File: config.mk
export PLATFORM = ihp-sg13g2
export DESIGN_NAME = imem_boot_sequencer_flat
export DESIGN_NICKNAME = d
export VERILOG_FILES = /design/src/rtl/imem_boot_sequencer_if.sv /design/src/rtl/imem_boot_sequencer.sv /design/src/flat_wrapper.sv
export SDC_FILE = /design/constraint.sdc
export NUM_CORES = 1
export LEC_CHECK = 0
export BUFFER_PORTS_ARGS = -buffer_cell sg13g2_buf_2
export CAP_MARGIN = 20
export CELL_PAD_IN_SITES_DETAIL_PLACEMENT = 0
export CELL_PAD_IN_SITES_GLOBAL_PLACEMENT = 1
export CORE_UTILIZATION = 42
export CTS_CLUSTER_SIZE = 5
export DETAILED_ROUTE_END_ITERATION = 8
export PLACE_DENSITY = 0.89
export SYNTH_ARGS = -nofsm -noshare
export SYNTH_HDL_FRONTEND = slang
export SYNTH_SLANG_ARGS = --single-unit
File: constraint.sdc
create_clock -name clock -period 2.9 [get_ports clock]
set_input_delay 0.435 -clock clock [delete_from_list [all_inputs] [get_ports clock]]
set_output_delay 0.435 -clock clock [all_outputs]
set_load 0.05 [all_outputs]
File: src/rtl/imem_boot_sequencer_if.sv
// rtl/imem_boot_sequencer_if.sv - instruction stream in, imem write port and run enable out
interface imem_boot_sequencer_if #(
  parameter int ADDR_W = 9,
  parameter int DATA_W = 32
);
  logic              s_valid;
  logic [DATA_W-1:0] s_data;
  logic              s_last;
  logic              s_ready;
  logic [ADDR_W-1:0] addr;
  logic              wEn;
  logic [DATA_W-1:0] wDat;
  logic              working;

  modport master (
    input  s_valid, s_data, s_last,
    output s_ready, addr, wEn, wDat, working
  );

  modport slave (
    output s_valid, s_data, s_last,
    input  s_ready, addr, wEn, wDat, working
  );
endinterface

File: src/rtl/imem_boot_sequencer.sv
// rtl/imem_boot_sequencer.sv - loads a program into imem then runs the processor; optional IMEM_SEQ_CHECKSUM_EN
module imem_boot_sequencer #(
  parameter int ADDR_W = 9,
  parameter int DATA_W = 32,
  parameter int CNT_W  = 16
) (
  input  logic                  clock,
  input  logic                  reset_n,
  imem_boot_sequencer_if.master bus,
  input  logic                  start,
  input  logic [CNT_W-1:0]      run_cycles,
  input  logic                  abort,
  input  logic                  clear,
  output logic [ADDR_W:0]       load_count,
  output logic                  busy,
  output logic                  done,
  output logic                  err_overflow,
  output logic [DATA_W-1:0]     checksum
);

  typedef enum logic [2:0] {
    S_IDLE,
    S_LOAD,
    S_WAIT_START,
    S_RUN,
    S_DONE
  } state_t;

  localparam logic [ADDR_W:0] LAST_SLOT = {1'b0, {ADDR_W{1'b1}}};

  state_t              state_q, state_d;
  logic [ADDR_W-1:0]   addr_q, addr_d;
  logic                wen_q, wen_d;
  logic [DATA_W-1:0]   wdat_q, wdat_d;
  logic                working_q, working_d;
  logic [ADDR_W:0]     load_count_q, load_count_d;
  logic                busy_q, busy_d;
  logic                done_q, done_d;
  logic                err_q, err_d;
  logic [CNT_W-1:0]    cnt_q, cnt_d;
  logic                unbounded_q, unbounded_d;

  logic full;
  logic accept;
  logic clear_eff;
  logic s_ready_w;

  // load_count tops out at exactly DEPTH, so its MSB alone means full
  assign full      = load_count_q[ADDR_W];
  assign s_ready_w = ((state_q == S_IDLE) || (state_q == S_LOAD)) && !full;
  assign accept    = bus.s_valid && s_ready_w;
  assign clear_eff = clear && (state_q != S_RUN);

  always_comb begin
    state_d      = state_q;
    addr_d       = addr_q;
    wen_d        = accept;
    wdat_d       = wdat_q;
    load_count_d = load_count_q;
    err_d        = err_q;
    cnt_d        = cnt_q;
    unbounded_d  = unbounded_q;

    if (accept) begin
      addr_d       = load_count_q[ADDR_W-1:0];
      wdat_d       = bus.s_data;
      load_count_d = load_count_q + (ADDR_W+1)'(1);
    end
    if (full && bus.s_valid) begin
      err_d = 1'b1;
    end

    case (state_q)
      // an accept beats start here, otherwise wEn and working could overlap
      S_IDLE: begin
        if (accept) begin
          state_d = (bus.s_last || load_count_q == LAST_SLOT) ? S_WAIT_START : S_LOAD;
        end else if (start) begin
          state_d     = S_RUN;
          cnt_d       = run_cycles;
          unbounded_d = (run_cycles == '0);
        end
      end
      S_LOAD: begin
        if (accept && (bus.s_last || load_count_q == LAST_SLOT)) begin
          state_d = S_WAIT_START;
        end
      end
      S_WAIT_START, S_DONE: begin
        if (start) begin
          state_d     = S_RUN;
          cnt_d       = run_cycles;
          unbounded_d = (run_cycles == '0);
        end
      end
      S_RUN: begin
        cnt_d = cnt_q - CNT_W'(1);
        if (abort) begin
          state_d = S_DONE;
        end else if (!unbounded_q && cnt_q <= CNT_W'(1)) begin
          state_d = S_DONE;
        end
      end
      default: state_d = S_IDLE;
    endcase

    // the write launched by a same-cycle accept still goes out
    if (clear_eff) begin
      state_d      = S_IDLE;
      load_count_d = '0;
      err_d        = 1'b0;
    end
  end

  assign working_d = (state_d == S_RUN);
  assign busy_d    = (state_d == S_LOAD) || (state_d == S_RUN);
  assign done_d    = (state_d == S_DONE);

  always_ff @(posedge clock or negedge reset_n) begin
    if (!reset_n) begin
      state_q      <= S_IDLE;
      addr_q       <= '0;
      wen_q        <= 1'b0;
      wdat_q       <= '0;
      working_q    <= 1'b0;
      load_count_q <= '0;
      busy_q       <= 1'b0;
      done_q       <= 1'b0;
      err_q        <= 1'b0;
      cnt_q        <= '0;
      unbounded_q  <= 1'b0;
    end else begin
      state_q      <= state_d;
      addr_q       <= addr_d;
      wen_q        <= wen_d;
      wdat_q       <= wdat_d;
      working_q    <= working_d;
      load_count_q <= load_count_d;
      busy_q       <= busy_d;
      done_q       <= done_d;
      err_q        <= err_d;
      cnt_q        <= cnt_d;
      unbounded_q  <= unbounded_d;
    end
  end

`ifdef IMEM_SEQ_CHECKSUM_EN
  logic [DATA_W-1:0] checksum_q, checksum_d;

  always_comb begin
    checksum_d = checksum_q;
    if (clear_eff) begin
      checksum_d = '0;
    end else if (accept) begin
      checksum_d = checksum_q ^ bus.s_data;
    end
  end

  always_ff @(posedge clock or negedge reset_n) begin
    if (!reset_n) begin
      checksum_q <= '0;
    end else begin
      checksum_q <= checksum_d;
    end
  end

  assign checksum = checksum_q;
`else
  assign checksum = '0;
`endif

  assign bus.s_ready   = s_ready_w;
  assign bus.addr      = addr_q;
  assign bus.wEn       = wen_q;
  assign bus.wDat      = wdat_q;
  assign bus.working   = working_q;
  assign load_count    = load_count_q;
  assign busy          = busy_q;
  assign done          = done_q;
  assign err_overflow  = err_q;

endmodule

File: src/flat_wrapper.sv
// flat-port wrapper written by rule: the top's interface ports become plain ports
module imem_boot_sequencer_flat 
#(
  parameter int ADDR_W = 9,
  parameter int DATA_W = 32,
  parameter int CNT_W  = 16
)
  (clock, reset_n, start, run_cycles, abort, clear, load_count, busy, done, err_overflow, checksum, bus_s_valid, bus_s_data, bus_s_last, bus_s_ready, bus_addr, bus_wEn, bus_wDat, bus_working);
  imem_boot_sequencer_if #(.ADDR_W(ADDR_W), .DATA_W(DATA_W)) bus_i ();
  input  logic clock;
  input  logic reset_n;
  input  logic start;
  input  logic [CNT_W-1:0] run_cycles;
  input  logic abort;
  input  logic clear;
  output logic [ADDR_W:0] load_count;
  output logic busy;
  output logic done;
  output logic err_overflow;
  output logic [DATA_W-1:0] checksum;
  input wire logic [$bits(bus_i.s_valid)-1:0] bus_s_valid;
  input wire logic [$bits(bus_i.s_data)-1:0] bus_s_data;
  input wire logic [$bits(bus_i.s_last)-1:0] bus_s_last;
  output wire logic [$bits(bus_i.s_ready)-1:0] bus_s_ready;
  output wire logic [$bits(bus_i.addr)-1:0] bus_addr;
  output wire logic [$bits(bus_i.wEn)-1:0] bus_wEn;
  output wire logic [$bits(bus_i.wDat)-1:0] bus_wDat;
  output wire logic [$bits(bus_i.working)-1:0] bus_working;
  assign bus_i.s_valid = bus_s_valid;
  assign bus_i.s_data = bus_s_data;
  assign bus_i.s_last = bus_s_last;
  assign bus_s_ready = bus_i.s_ready;
  assign bus_addr = bus_i.addr;
  assign bus_wEn = bus_i.wEn;
  assign bus_wDat = bus_i.wDat;
  assign bus_working = bus_i.working;
  imem_boot_sequencer #(.ADDR_W(ADDR_W), .DATA_W(DATA_W), .CNT_W(CNT_W)) u_core (.clock(clock), .reset_n(reset_n), .bus(bus_i), .start(start), .run_cycles(run_cycles), .abort(abort), .clear(clear), .load_count(load_count), .busy(busy), .done(done), .err_overflow(err_overflow), .checksum(checksum));
endmodule
-- Word-level counts from Yosys, hierarchy flattened
Cells that the tools add are included.
- $add $sub $neg: 2
- $lt $le $gt $ge: 1
- equality and inequality tests: 10
- mux-type cells: 18
- reductions and logical operators: 20
- operator list (kind ; count):
    $pmux 16 s3 ; 1
    $mux 16 ; 2
    $mux 10 ; 2
    $mux 3 ; 6
    $le 16x1->1 const B ; 1
    $logic_not 16->1 ; 1
    $sub 16x1->16 const B ; 1
    $pmux 3 s4 ; 1
    $add 10x1->10 const B ; 1
    $eq 10x9->1 const B ; 1
    $eq 3x2->1 const B ; 3
    $eq 3x1->1 const B ; 2
    $eq 3x3->1 const B ; 2
    $logic_and 1x1->1 ; 6
    $reduce_bool 2->1 ; 3
    $mux 1 ; 4
    $reduce_and 2->1 ; 2
    $logic_not 3->1 ; 1
    $logic_or 1x1->1 ; 3
    $ne 3x2->1 const B ; 1
    $reduce_bool 3->1 ; 1
    $logic_not 1->1 ; 2
    $mux 2 ; 1
    $ne 2x2->1 const B ; 1
    other kinds (2) ; 2
- register bits after elaboration: 76
- bits of input ports: 55
- output and inout port bits: 89
- logic and storage cells: 62

-- Logic depth before layout (Yosys ltp)
Gate-level depths: netlist of the first run.
- word-level depth: 10
- gate-level depth with buffers: 8
- gate-level depth less buffers: 6

-- Worst setup path before layout of the first run
OpenSTA, ideal clock, no wires.
- path kind: in2reg
- from: in bus_s_valid
- to: reg u_core.wdat_q[0], in the netlist u_core.bus.wDat[0]
- setup time: 123 ps
- data arrival time: 1198 ps
- path slack: 1579 ps
- stages on the path: 7
- buffers on the path: 3
- cell sequence: nand2b_1 > or2_1 > buf_1 > inv_2 > buf_4 > buf_4 > mux2_1
- longest elaborated chain between the ends: 1
- RTL lines (what ; line ; source):
    start: declaration ; flat_wrapper.sv:21 ; input wire logic [$bits(bus_i.s_valid)-1:0] bus_s_valid;
    $logic_and 1x1->1 ; imem_boot_sequencer.sv:51 ; assign accept = bus.s_valid && s_ready_w;
    end signal: assignment ; imem_boot_sequencer.sv:136 ; wdat_q <= wdat_d;
    end: declaration ; imem_boot_sequencer.sv:34 ; logic [DATA_W-1:0] wdat_q, wdat_d;
No other way between the ends.
A chain may end at the register's enable or synchronous reset.

-- Final worst setup path of the first run
- from: reg u_core.state_q[1]
- to: reg u_core.wdat_q[23], in the netlist u_core.bus.wDat[23]
- longest elaborated chain between the ends: 4
- elaborated cells on any way between the ends: 5
- classes of those cells: eq/ne: 1; reduce/logical: 4
- RTL lines (what ; line ; source):
    start: declaration ; imem_boot_sequencer.sv:31 ; state_t state_q, state_d;
    start signal: assignment ; imem_boot_sequencer.sv:133 ; state_q <= state_d;
    $eq 3x1->1 / $logic_not 3->1 (equally long branches) ; imem_boot_sequencer.sv:50 ; assign s_ready_w = ((state_q == S_IDLE) || (state_q == S_LOAD)) && !full;
    $logic_or 1x1->1 (*) ; imem_boot_sequencer.sv:50 ;
    $logic_and 1x1->1 (*) ; imem_boot_sequencer.sv:50 ;
    $logic_and 1x1->1 (*) ; imem_boot_sequencer.sv:51 ;
Mark *: on every way between the ends. The rest lies on a longest branch, timed or not.

==> flow_summary.yaml, run 1 <==
run_status:
  status: "complete, but fails checks"
  violations: "fanout limit"
power_and_ir_drop:
  switching_share_pct: 25.90
  p_switching_w: 0.0007966
  seqPwrFrac_pct: 56.0
  max-vdd-ir-drop_uv: 4626
  p_int_w: 0.002278
  power-per-cell-area_nw_per_um2: 395.2
  power_frac_comb_pct: 21.3
  power_leakage_nw: 487.6
  p_total_w: 0.003076
  p_clk_share_pct: 22.7
yosys:
  synth_top_area_share_pct: 57.50
  yosysWarnings: 1
  ys_seq_area_share_pct: 57.50
  synth.avg_cell_area_um2: 19.40
  ys.flop_type: "dfrbpq_1"
  yosysTopAreaCell: "dfrbpq_1"
  netlist_area_um2: 6305
  synth_seq_cells: 74
  netlist_instances: 325
  yosysUniqueCellTypes: 33
  synth_area_leaders: "dfrbpq_1 57%, mux2_1 12%, buf_1 3.9%"
worst_hold_path:
  hold_path.startpoint: "clear"
  hold_depth: 2
  min_to: "u_core.state_q[0]"
  min_path_type: "input pin to register"
clocking:
  htreeDepth: 4
  worstSkewPairLatency_ns: 0.33
  cts.sinks: 74
  clkTransAtPathRegs_ns: 0.03
  cts_setup_buffers: 0
  cts_tree: "done"
  cts_inserted_buffers: 17
  cts_buffer_depth: 2
  cts-resized-gates: 0
  cts_root_buf: "buf_4"
  postCtsHoldBufs: 0
timing:
  fin_crit_sh_pct: 57.82
  worst_pin_slew_ns: 0.2850
  hold_viol: 0
  rsz0062_at_grt: "false"
  relSlewSlack_pct: 88.63
  final-setup-viol-count: 0
  min_period_ns: 1.677
  fin_ws_ns: 1.223
  slew_violations: 0
  fin_tns_setup_ns: 0
  fanout_violations: 1
  clock_skew_ns: 0.004640
  fmax_mhz: 596.4
drt:
  wire_per_inst_um: 27.51
  wirelength_mm: 12.98
  ant_nets: 0
  drc: 0
  viasPerCell: 5.689
  vias: 2685
  first_pass_iters: 4
  drt_iter0_drc: 127
global_route:
  antenna_found_initial: 0
  overflow: 0
  grt_pass1_wl_mm: 19.76
  grt_max_degree: 17
  grt_pass1_vias: 2975
  grt_usage_pct: 7.015
floorplan:
  dieArea_um2: 24810
  io_pins: 144
  die_w_um: 157.5
  start_util_pct: 42.75
  nWellTaps: 0
  num_rows: 32
  core-area_um2: 14750
  dieHeight_um: 157.5
critical_path:
  worstPathArrival_ns: 1.88
  worstSetupPathType: "register to register"
  worstReg2RegEnd: "u_core.bus.wDat[23]"
  startpoint: "u_core.state_q[1]"
  cp-start-kind: "register"
  rr_worst_depth: 7
  crit_fanout: 8
  r2r-start: "u_core.state_q[1]"
  worstPathRequired_ns: 3.11
  endpoint_kind: "register"
  rrSetupSlack_ns: 1.22
placed_design:
  gp_congestion: 0.5562
  dpl_worst_slack_ns: 0.9826
  portBuffers: 111
  dp_hpwl_mm: 10.32
  dpl_cell_area_um2: 7357
cells_and_area:
  drive_above_1_share_pct: 27.97
  area.growth.synth_to_final_pct: 23.42
  fin_area_um2: 7782
  diodes: 0
  final_nets: 523
  final_core_util_pct: 52.77
job:
  cap_violations: 0
[placed cells by master, fill, tap and decap left out, types with 7 or more instances in the layout]
cell type,netlist,layout
buf_8,0,16
a21oi_1,10,10
buf_1,34,25
o21ai_1,14,14
dfrbpq_1,74,74
or2_1,7,7
tielo,1,32
nor2_1,23,23
nand2_1,20,20
mux2_1,42,42
and2_1,7,7
nand3_1,20,20
buf_2,3,111
inv_1,11,17
[cell usage after synthesis (all sizes together) (7+ instances only)]
master	count
a21oi	11
nor4	7
inv	12
mux2	42
and2	7
nand2	20
buf	43
dfrbpq	74
nand3	20
or2	7
o21ai	14
nor2	23
[power by group through the flow]
stage / clock [W] / combinational, W / sequential (W)
6_report: 0.000699 / 0.000655 / 0.00172
5_1_grt: 0.000750 / 0.000697 / 0.00174
3_3_place_gp: 0 / 0.000642 / 0.00173
3_5_place_dp: 0 / 0.000653 / 0.00173
4_1_cts: 0.000710 / 0.000656 / 0.00172
2_1_floorplan: 0 / 0.000277 / 0.00191
[routing by layer]
layer	up-vias	routed length [um]	GRT usage, %
Metal1	1407	-	-
Metal2	1254	6129	15.65
Metal3	24	6786	12.66
Metal4	0	68	0.01846
Metal5	-	0	0
[cell families (layout without fill, tap and decap cells)]
group / Yosys count / after routing / share of synthesized area, %
multiplexers: 42 / 42 / 12.09
XOR/XNOR: 10 / 10 / 2.302
AND/OR/NAND/NOR: 111 / 111 / 16.17
other: 1 / 32 / 0.1151
buffers and inverters: 55 / 171 / 6.792
flip-flops: 74 / 74 / 57.50
AO/OA/AOI/OAI: 32 / 32 / 5.034
[layout make-up]
class | count | area [um2]
clock inverter | 6 | 32.66
tie | 32 | 232.2
clock buffer | 17 | 391.9
sequential | 74 | 3625
timing repair buffer | 136 | 1188
inverter | 12 | 67.13
multi-input combinational | 195 | 2244
fill | 798 | 6965
[sequential cells by signal, indices dropped and copies added, names as in the netlist]
name,cells
u_core.bus.addr,9
u_core.bus.wDat,32
u_core.bus.wEn,1
u_core.bus.working,1
u_core.cnt_q,16
u_core.done,1
u_core.err_overflow,1
u_core.load_count,10
u_core.state_q,2
u_core.unbounded_q,1
[stage by stage]
step	instances	hold slack (ns)
finish	472	0.2849
global route	472	0.2659
CTS	472	0.2716
detailed placement	449	0.2836
global placement	449	0.2761
floorplan	356	0.2630
[worst max-delay path, cell delays in order (launching register included)]
cell and delay (ns):
dfrbpq_1 0.23, or2_1 0.18, or2_1 0.23, inv_2 0.13, buf_1 0.18, buf_1 0.16, buf_1 0.23, mux2_1 0.21
[how the worst max path moves through the flow]
stage,endpoint,cells after the start
2_1_floorplan,u_core.bus.wDat[0],7
3_3_place_gp,u_core.bus.wDat[24],8
3_5_place_dp,u_core.bus.wDat[23],8
4_1_cts,u_core.bus.wDat[23],7
5_1_grt,u_core.bus.wDat[23],7
6_report,u_core.bus.wDat[23],7
Power figures use the tool's default switching activity.
==> run 2, diff against run 1 <==
--- a/config.mk
+++ b/config.mk
@@ -5,14 +5,15 @@
 export SDC_FILE = /design/constraint.sdc
 export NUM_CORES = 1
 export LEC_CHECK = 0
+export ABC_AREA = 1
 export BUFFER_PORTS_ARGS = -buffer_cell sg13g2_buf_2
 export CAP_MARGIN = 20
 export CELL_PAD_IN_SITES_DETAIL_PLACEMENT = 0
 export CELL_PAD_IN_SITES_GLOBAL_PLACEMENT = 1
-export CORE_UTILIZATION = 42
+export CORE_UTILIZATION = 39
 export CTS_CLUSTER_SIZE = 5
 export DETAILED_ROUTE_END_ITERATION = 8
-export PLACE_DENSITY = 0.89
+export PLACE_DENSITY = 0.85
 export SYNTH_ARGS = -nofsm -noshare
 export SYNTH_HDL_FRONTEND = slang
 export SYNTH_SLANG_ARGS = --single-unit
==> constraint.sdc (replaced) <==
create_clock -name clock -period 1.6 [get_ports clock]
set_input_delay 0.24 -clock clock [delete_from_list [all_inputs] [get_ports clock]]
set_output_delay 0.24 -clock clock [all_outputs]
set_load 0.05 [all_outputs]
==> flow_summary.yaml, run 2 <==
drt:
  drt_iter0_drc: 145
  first_pass_iters: 4
  drc: 0
  vias: 2834
  wire_per_inst_um: 26.02
  ant_nets: 0
  viasPerCell: 5.557
  wirelength_mm: 13.27
clocking:
  cts_root_buf: "buf_4"
  cts_inserted_buffers: 17
  htreeDepth: 4
  worstSkewPairLatency_ns: 0.34
  cts_setup_buffers: 0
  cts.sinks: 74
  clkTransAtPathRegs_ns: 0.03
  cts_tree: "done"
  cts_buffer_depth: 2
worst_hold_path:
  min_path_type: "input pin to register"
  min_to: "u_core.bus.wDat[31]"
  hold_depth: 2
  hold_path.startpoint: "bus_s_data[31]"
critical_path:
  endpoint_kind: "register"
  worstPathArrival_ns: 1.69
  rr_worst_depth: 7
  cp-start-kind: "register"
  r2r-start: "u_core.state_q[1]"
  crit_fanout: 8
  worstPathRequired_ns: 1.82
  rrSetupSlack_ns: 0.13
  worstReg2RegEnd: "u_core.bus.wDat[16]"
  worstSetupPathType: "register to register"
timing:
  fin_crit_sh_pct: 91.74
  fin_tns_setup_ns: 0
  slew_violations: 0
  rsz0062_at_grt: "false"
  fmax_mhz: 681.2
  relSlewSlack_pct: 87.60
  clock_skew_ns: 0.01069
  min_period_ns: 1.468
  hold_viol: 0
  final-setup-viol-count: 0
  fanout_violations: 1
  worst_pin_slew_ns: 0.3110
  fin_ws_ns: 0.1321
run_status:
  violations: "fanout limit"
  status: "complete, but fails checks"
placed_design:
  dpl_worst_slack_ns: 0.09552
  dpl_cell_area_um2: 7430
  dp_hpwl_mm: 10.60
  portBuffers: 111
  gp_congestion: 0.5591
  dp.cells: 478
cells_and_area:
  fin_area_um2: 7922
  largest_reg_flops: 32
  final_nets: 552
  final_common_cell: "buf_2"
  drive_above_1_share_pct: 29.61
  final_core_util_pct: 50.31
  most-common-layout-cells: "113 x buf_2, 72 x dfrbpq_1, 36 x buf_1"
  finalNonFillerCells: 510
  area.growth.synth_to_final_pct: 26.22
  diodes: 0
floorplan:
  io_pins: 144
  core-area_um2: 15750
  num_rows: 33
  die_w_um: 161.9
  start_util_pct: 39.85
  dieArea_um2: 26200
  dieHeight_um: 161.9
  nWellTaps: 0
global_route:
  grt_max_degree: 17
  antenna_found_initial: 0
  grt_pass1_vias: 3051
  grt_pass1_wl_mm: 20.59
  grt_usage_pct: 6.971
  overflow: 0
yosys:
  netlist_instances: 348
  yosysMostFrequentCell: "dfrbpq_1"
  synth_seq_cells: 74
  yosysTopAreaCell: "dfrbpq_1"
  synth_top_area_share_pct: 57.76
  ys.flop_type: "dfrbpq_1"
  yosysWarnings: 1
  netlist_area_um2: 6276
  netlist_top_cells_count: "74 x dfrbpq_1, 41 x buf_1, 34 x mux2_1"
  yosysUniqueCellTypes: 24
  synth_area_leaders: "dfrbpq_1 58%, mux2_1 9.8%, buf_1 4.7%"
  synth.avg_cell_area_um2: 18.03
  ys_seq_area_share_pct: 57.76
job:
  cap_violations: 0
power_and_ir_drop:
  max-vdd-ir-drop_uv: 14910
  power_leakage_nw: 535.7
  power-per-cell-area_nw_per_um2: 934.4
-- run 2: cell families (layout without fill, tap and decap cells) --
family          after synthesis  after routing  share of synthesized area [%]
buf+inv                      73            204                          7.604
mux                          34             34                          9.830
flops                        74             74                          57.76
other cells                   1             32                         0.1156
compound gates               53             53                          8.264
simple gates                111            111                          15.96
xor+xnor                      2              2                         0.4626
-- run 2: report_power, final --
| group | internal [W] | switching (W) |
|---|---|---|
| clock | 0.000827 | 0.000529 |
| combinational | 0.000791 | 0.00157 |
| sequential | 0.00341 | 0.000273 |
| total | 0.00503 | 0.00238 |
-- run 2: worst max-delay path, stage by stage, from the launching register on --
cell	delay [ns]
dfrbpq_1	0.23
nor3_2	0.07
nand2_2	0.04
buf_1	0.13
buf_1	0.18
buf_1	0.23
buf_1	0.26
mux2_1	0.22
-- run 2: worst max path at each step --
stage / startpoint / to / depth (start not counted) / slack, ns
6_report: u_core.state_q[1] / u_core.bus.wDat[16] / 7 / 0.13
5_1_grt: u_core.done / u_core.cnt_q[8] / 10 / 0.04
4_1_cts: u_core.done / u_core.cnt_q[8] / 10 / 0.12
3_5_place_dp: bus_s_valid / u_core.bus.wDat[13] / 7 / 0.1
3_3_place_gp: u_core.done / u_core.cnt_q[8] / 10 / 0.17
2_1_floorplan: u_core.done / u_core.load_count[9] / 12 / -0.008
-- run 2: final cells by class --
type / count / area (um2)
Fill cell: 889 / 7826
Timing Repair Buffer: 140 / 1221
Tie cell: 32 / 232.2
Sequential cell: 74 / 3629
Multi-Input combinational cell: 200 / 2170
Clock buffer: 26 / 457.2
Clock inverter: 6 / 32.66
Inverter: 32 / 179.6
-- run 2: timing repair --
action                                  4_1_cts  5_1_grt
hold endpoints to repair                      0        0
hold buffers                                  0        0
resized for setup                             0        1
endpoints found under the setup margin        0        5
-- run 2: per-stage QoR --
step	hold WS [ns]	total power, W
detailed placement	0.2825	0.006066
floorplan	0.2682	0.005356
global placement	0.2778	0.006018
finish	0.09684	0.007402
CTS	0.08400	0.007440
global route	0.04907	0.007751
-- run 2: per-layer routing --
layer | GRT usage, % | vias up | share of wire [%] | routed length [um]
Metal5 | 0 | - | 0 | 0
Metal4 | 0.1389 | 0 | 0.97 | 129
Metal3 | 12.13 | 37 | 51 | 6793
Metal2 | 16.03 | 1306 | 48 | 6347
Metal1 | - | 1491 | - | -
==> run 3, diff against run 2 <==
--- a/config.mk
+++ b/config.mk
@@ -10,10 +10,10 @@
 export CAP_MARGIN = 20
 export CELL_PAD_IN_SITES_DETAIL_PLACEMENT = 0
 export CELL_PAD_IN_SITES_GLOBAL_PLACEMENT = 1
-export CORE_UTILIZATION = 39
+export CORE_UTILIZATION = 30
 export CTS_CLUSTER_SIZE = 5
 export DETAILED_ROUTE_END_ITERATION = 8
-export PLACE_DENSITY = 0.85
+export PLACE_DENSITY = 0.68
 export SYNTH_ARGS = -nofsm -noshare
 export SYNTH_HDL_FRONTEND = slang
 export SYNTH_SLANG_ARGS = --single-unit
==> constraint.sdc (replaced) <==
create_clock -name clock -period 1.8 [get_ports clock]
set_input_delay 0.27 -clock clock [delete_from_list [all_inputs] [get_ports clock]]
set_output_delay 0.27 -clock clock [all_outputs]
set_load 0.05 [all_outputs]
==> flow_summary.yaml, run 3 (synthesis gave the netlist of run 2 again) <==
floorplan:
  core-area_um2: 20140
  nWellTaps: 0
  dieArea_um2: 32270
  dieHeight_um: 179.6
  die_w_um: 179.6
  io_pins: 144
  start_util_pct: 31.16
  num_rows: 37
timing:
  worst_pin_slew_ns: 0.2829
  slew_violations: 0
  whs_ns: 0.1715
  hold_viol: 0
  fin_crit_sh_pct: 82.09
  min_period_ns: 1.478
  rsz0062_at_grt: "false"
  fmax_mhz: 676.8
  fanout_violations: 1
  relSlewSlack_pct: 88.72
  clock_skew_ns: 0.004924
  fin_tns_setup_ns: 0
  final-setup-viol-count: 0
clocking:
  clkTransAtPathRegs_ns: 0.03
  cts_setup_buffers: 0
  cts_root_buf: "buf_8"
  cts.sinks: 74
  postCtsHoldBufs: 0
  cts-resized-gates: 0
  cts_buffer_depth: 2
  cts_inserted_buffers: 17
  worstSkewPairLatency_ns: 0.29
  cts_tree: "done"
  htreeDepth: 4
power_and_ir_drop:
  power_leakage_nw: 795.2
  power-per-cell-area_nw_per_um2: 887.5
  max-vdd-ir-drop_uv: 11120
drt:
  wl_metal2_mm: 6.998
  wire_per_inst_um: 28.45
  drt_iter0_drc: 152
  wl_metal3_mm: 7.241
  drc: 0
  wirelength_mm: 14.28
  viasPerCell: 5.548
  vias: 2785
  first_pass_iters: 4
  wl_metal4_um: 42
  ant_nets: 0
job:
  cap_violations: 0
cells_and_area:
  n_fill_cell: 1256
  diodes: 0
  multi_input_area_um2: 2166
  final_nets: 553
  largest_reg_flops: 32
  final_common_cell: "buf_2"
  drive_above_1_share_pct: 29.28
  area.growth.synth_to_final_pct: 30.85
  final-seq-area_um2: 3625
  most-common-layout-cells: "112 x buf_2, 74 x dfrbpq_1, 35 x inv_1"
run_status:
  status: "complete, but fails checks"
  violations: "fanout limit"
critical_path:
  worstPathArrival_ns: 1.64
  cp-start-kind: "register"
  worstSetupPathType: "register to register"
  endpoint_kind: "register"
  crit_fanout: 8
  worstPathRequired_ns: 1.96
global_route:
  grt_usage_pct: 5.899
  overflow: 0
  antenna_found_initial: 0
  grt_pass1_vias: 3117
  grt_max_degree: 17
  grt_pass1_wl_mm: 21.07
placed_design:
  portBuffers: 111
  dp_hpwl_mm: 11.82
  gp_congestion: 0.5451
worst_hold_path:
  min_path_type: "input pin to register"
run 3: final timing paths:
path                                   endpoint          startpoint  depth (start not counted)  slack (ns)
setup / recovery               u_core.cnt_q[13]         u_core.done                         11        0.32
hold reg to reg              u_core.bus.addr[1]  u_core.bus.addr[1]                          2        0.29
hold / removal              u_core.bus.wDat[29]      bus_s_data[29]                          2        0.17
setup reg to reg               u_core.cnt_q[13]         u_core.done                         11        0.32
min in group asynchronous    u_core.bus.addr[1]             reset_n                          1        0.23
max in group asynchronous  u_core.load_count[3]             reset_n                          3        1.10
run 3: area by class of cell:
class                      count  share of cell area (%)
sequential                    74                   44.14
multi-input combinational    200                   26.38
timing repair buffer         141                   14.94
clock buffer                  17                   9.125
tie                           32                   2.828
inverter                      32                   2.187
clock inverter                 6                  0.3977
run 3: metrics by stage:
stage / total power, W / instance area, um2 / setup WS, ns / utilization, % / cells
after floorplan: 0.004761 / 6501 / 0.07982 / - / 379
after global placement: 0.005408 / 7430 / 0.3973 / 36.89 / 479
after detailed placement: 0.005425 / 7430 / 0.3479 / 36.89 / 479
after CTS: 0.007339 / 8212 / 0.3416 / 40.77 / 502
after global routing: 0.007612 / 8212 / 0.1584 / 40.77 / 502
final: 0.007288 / 8212 / 0.3224 / 40.77 / 502
run 3: power breakdown:
part / internal, W / switching (W)
Combinational: 0.000703 / 0.00140
Clock: 0.00134 / 0.000558
Sequential: 0.00303 / 0.000253
run 3: worst max-delay path: stages, from the launching register on:
cell and delay (ns):
dfrbpq_1 0.24, nor3_2 0.14, nand2_2 0.08, inv_2 0.07, nand3b_1 0.13, nand2_2 0.11, inv_1 0.14, nor2_2 0.15
inv_2 0.10, nand2_2 0.07, a21oi_2 0.03, o21ai_1 0.08
run 3: layer usage:
metal | up-vias | global-route usage [%] | share of wire (%)
Metal1 | 1484 | - | -
Metal2 | 1285 | 13.27 | 49
Metal3 | 16 | 10.55 | 51
Metal4 | 0 | 0 | 0.29
Metal5 | - | 0 | 0
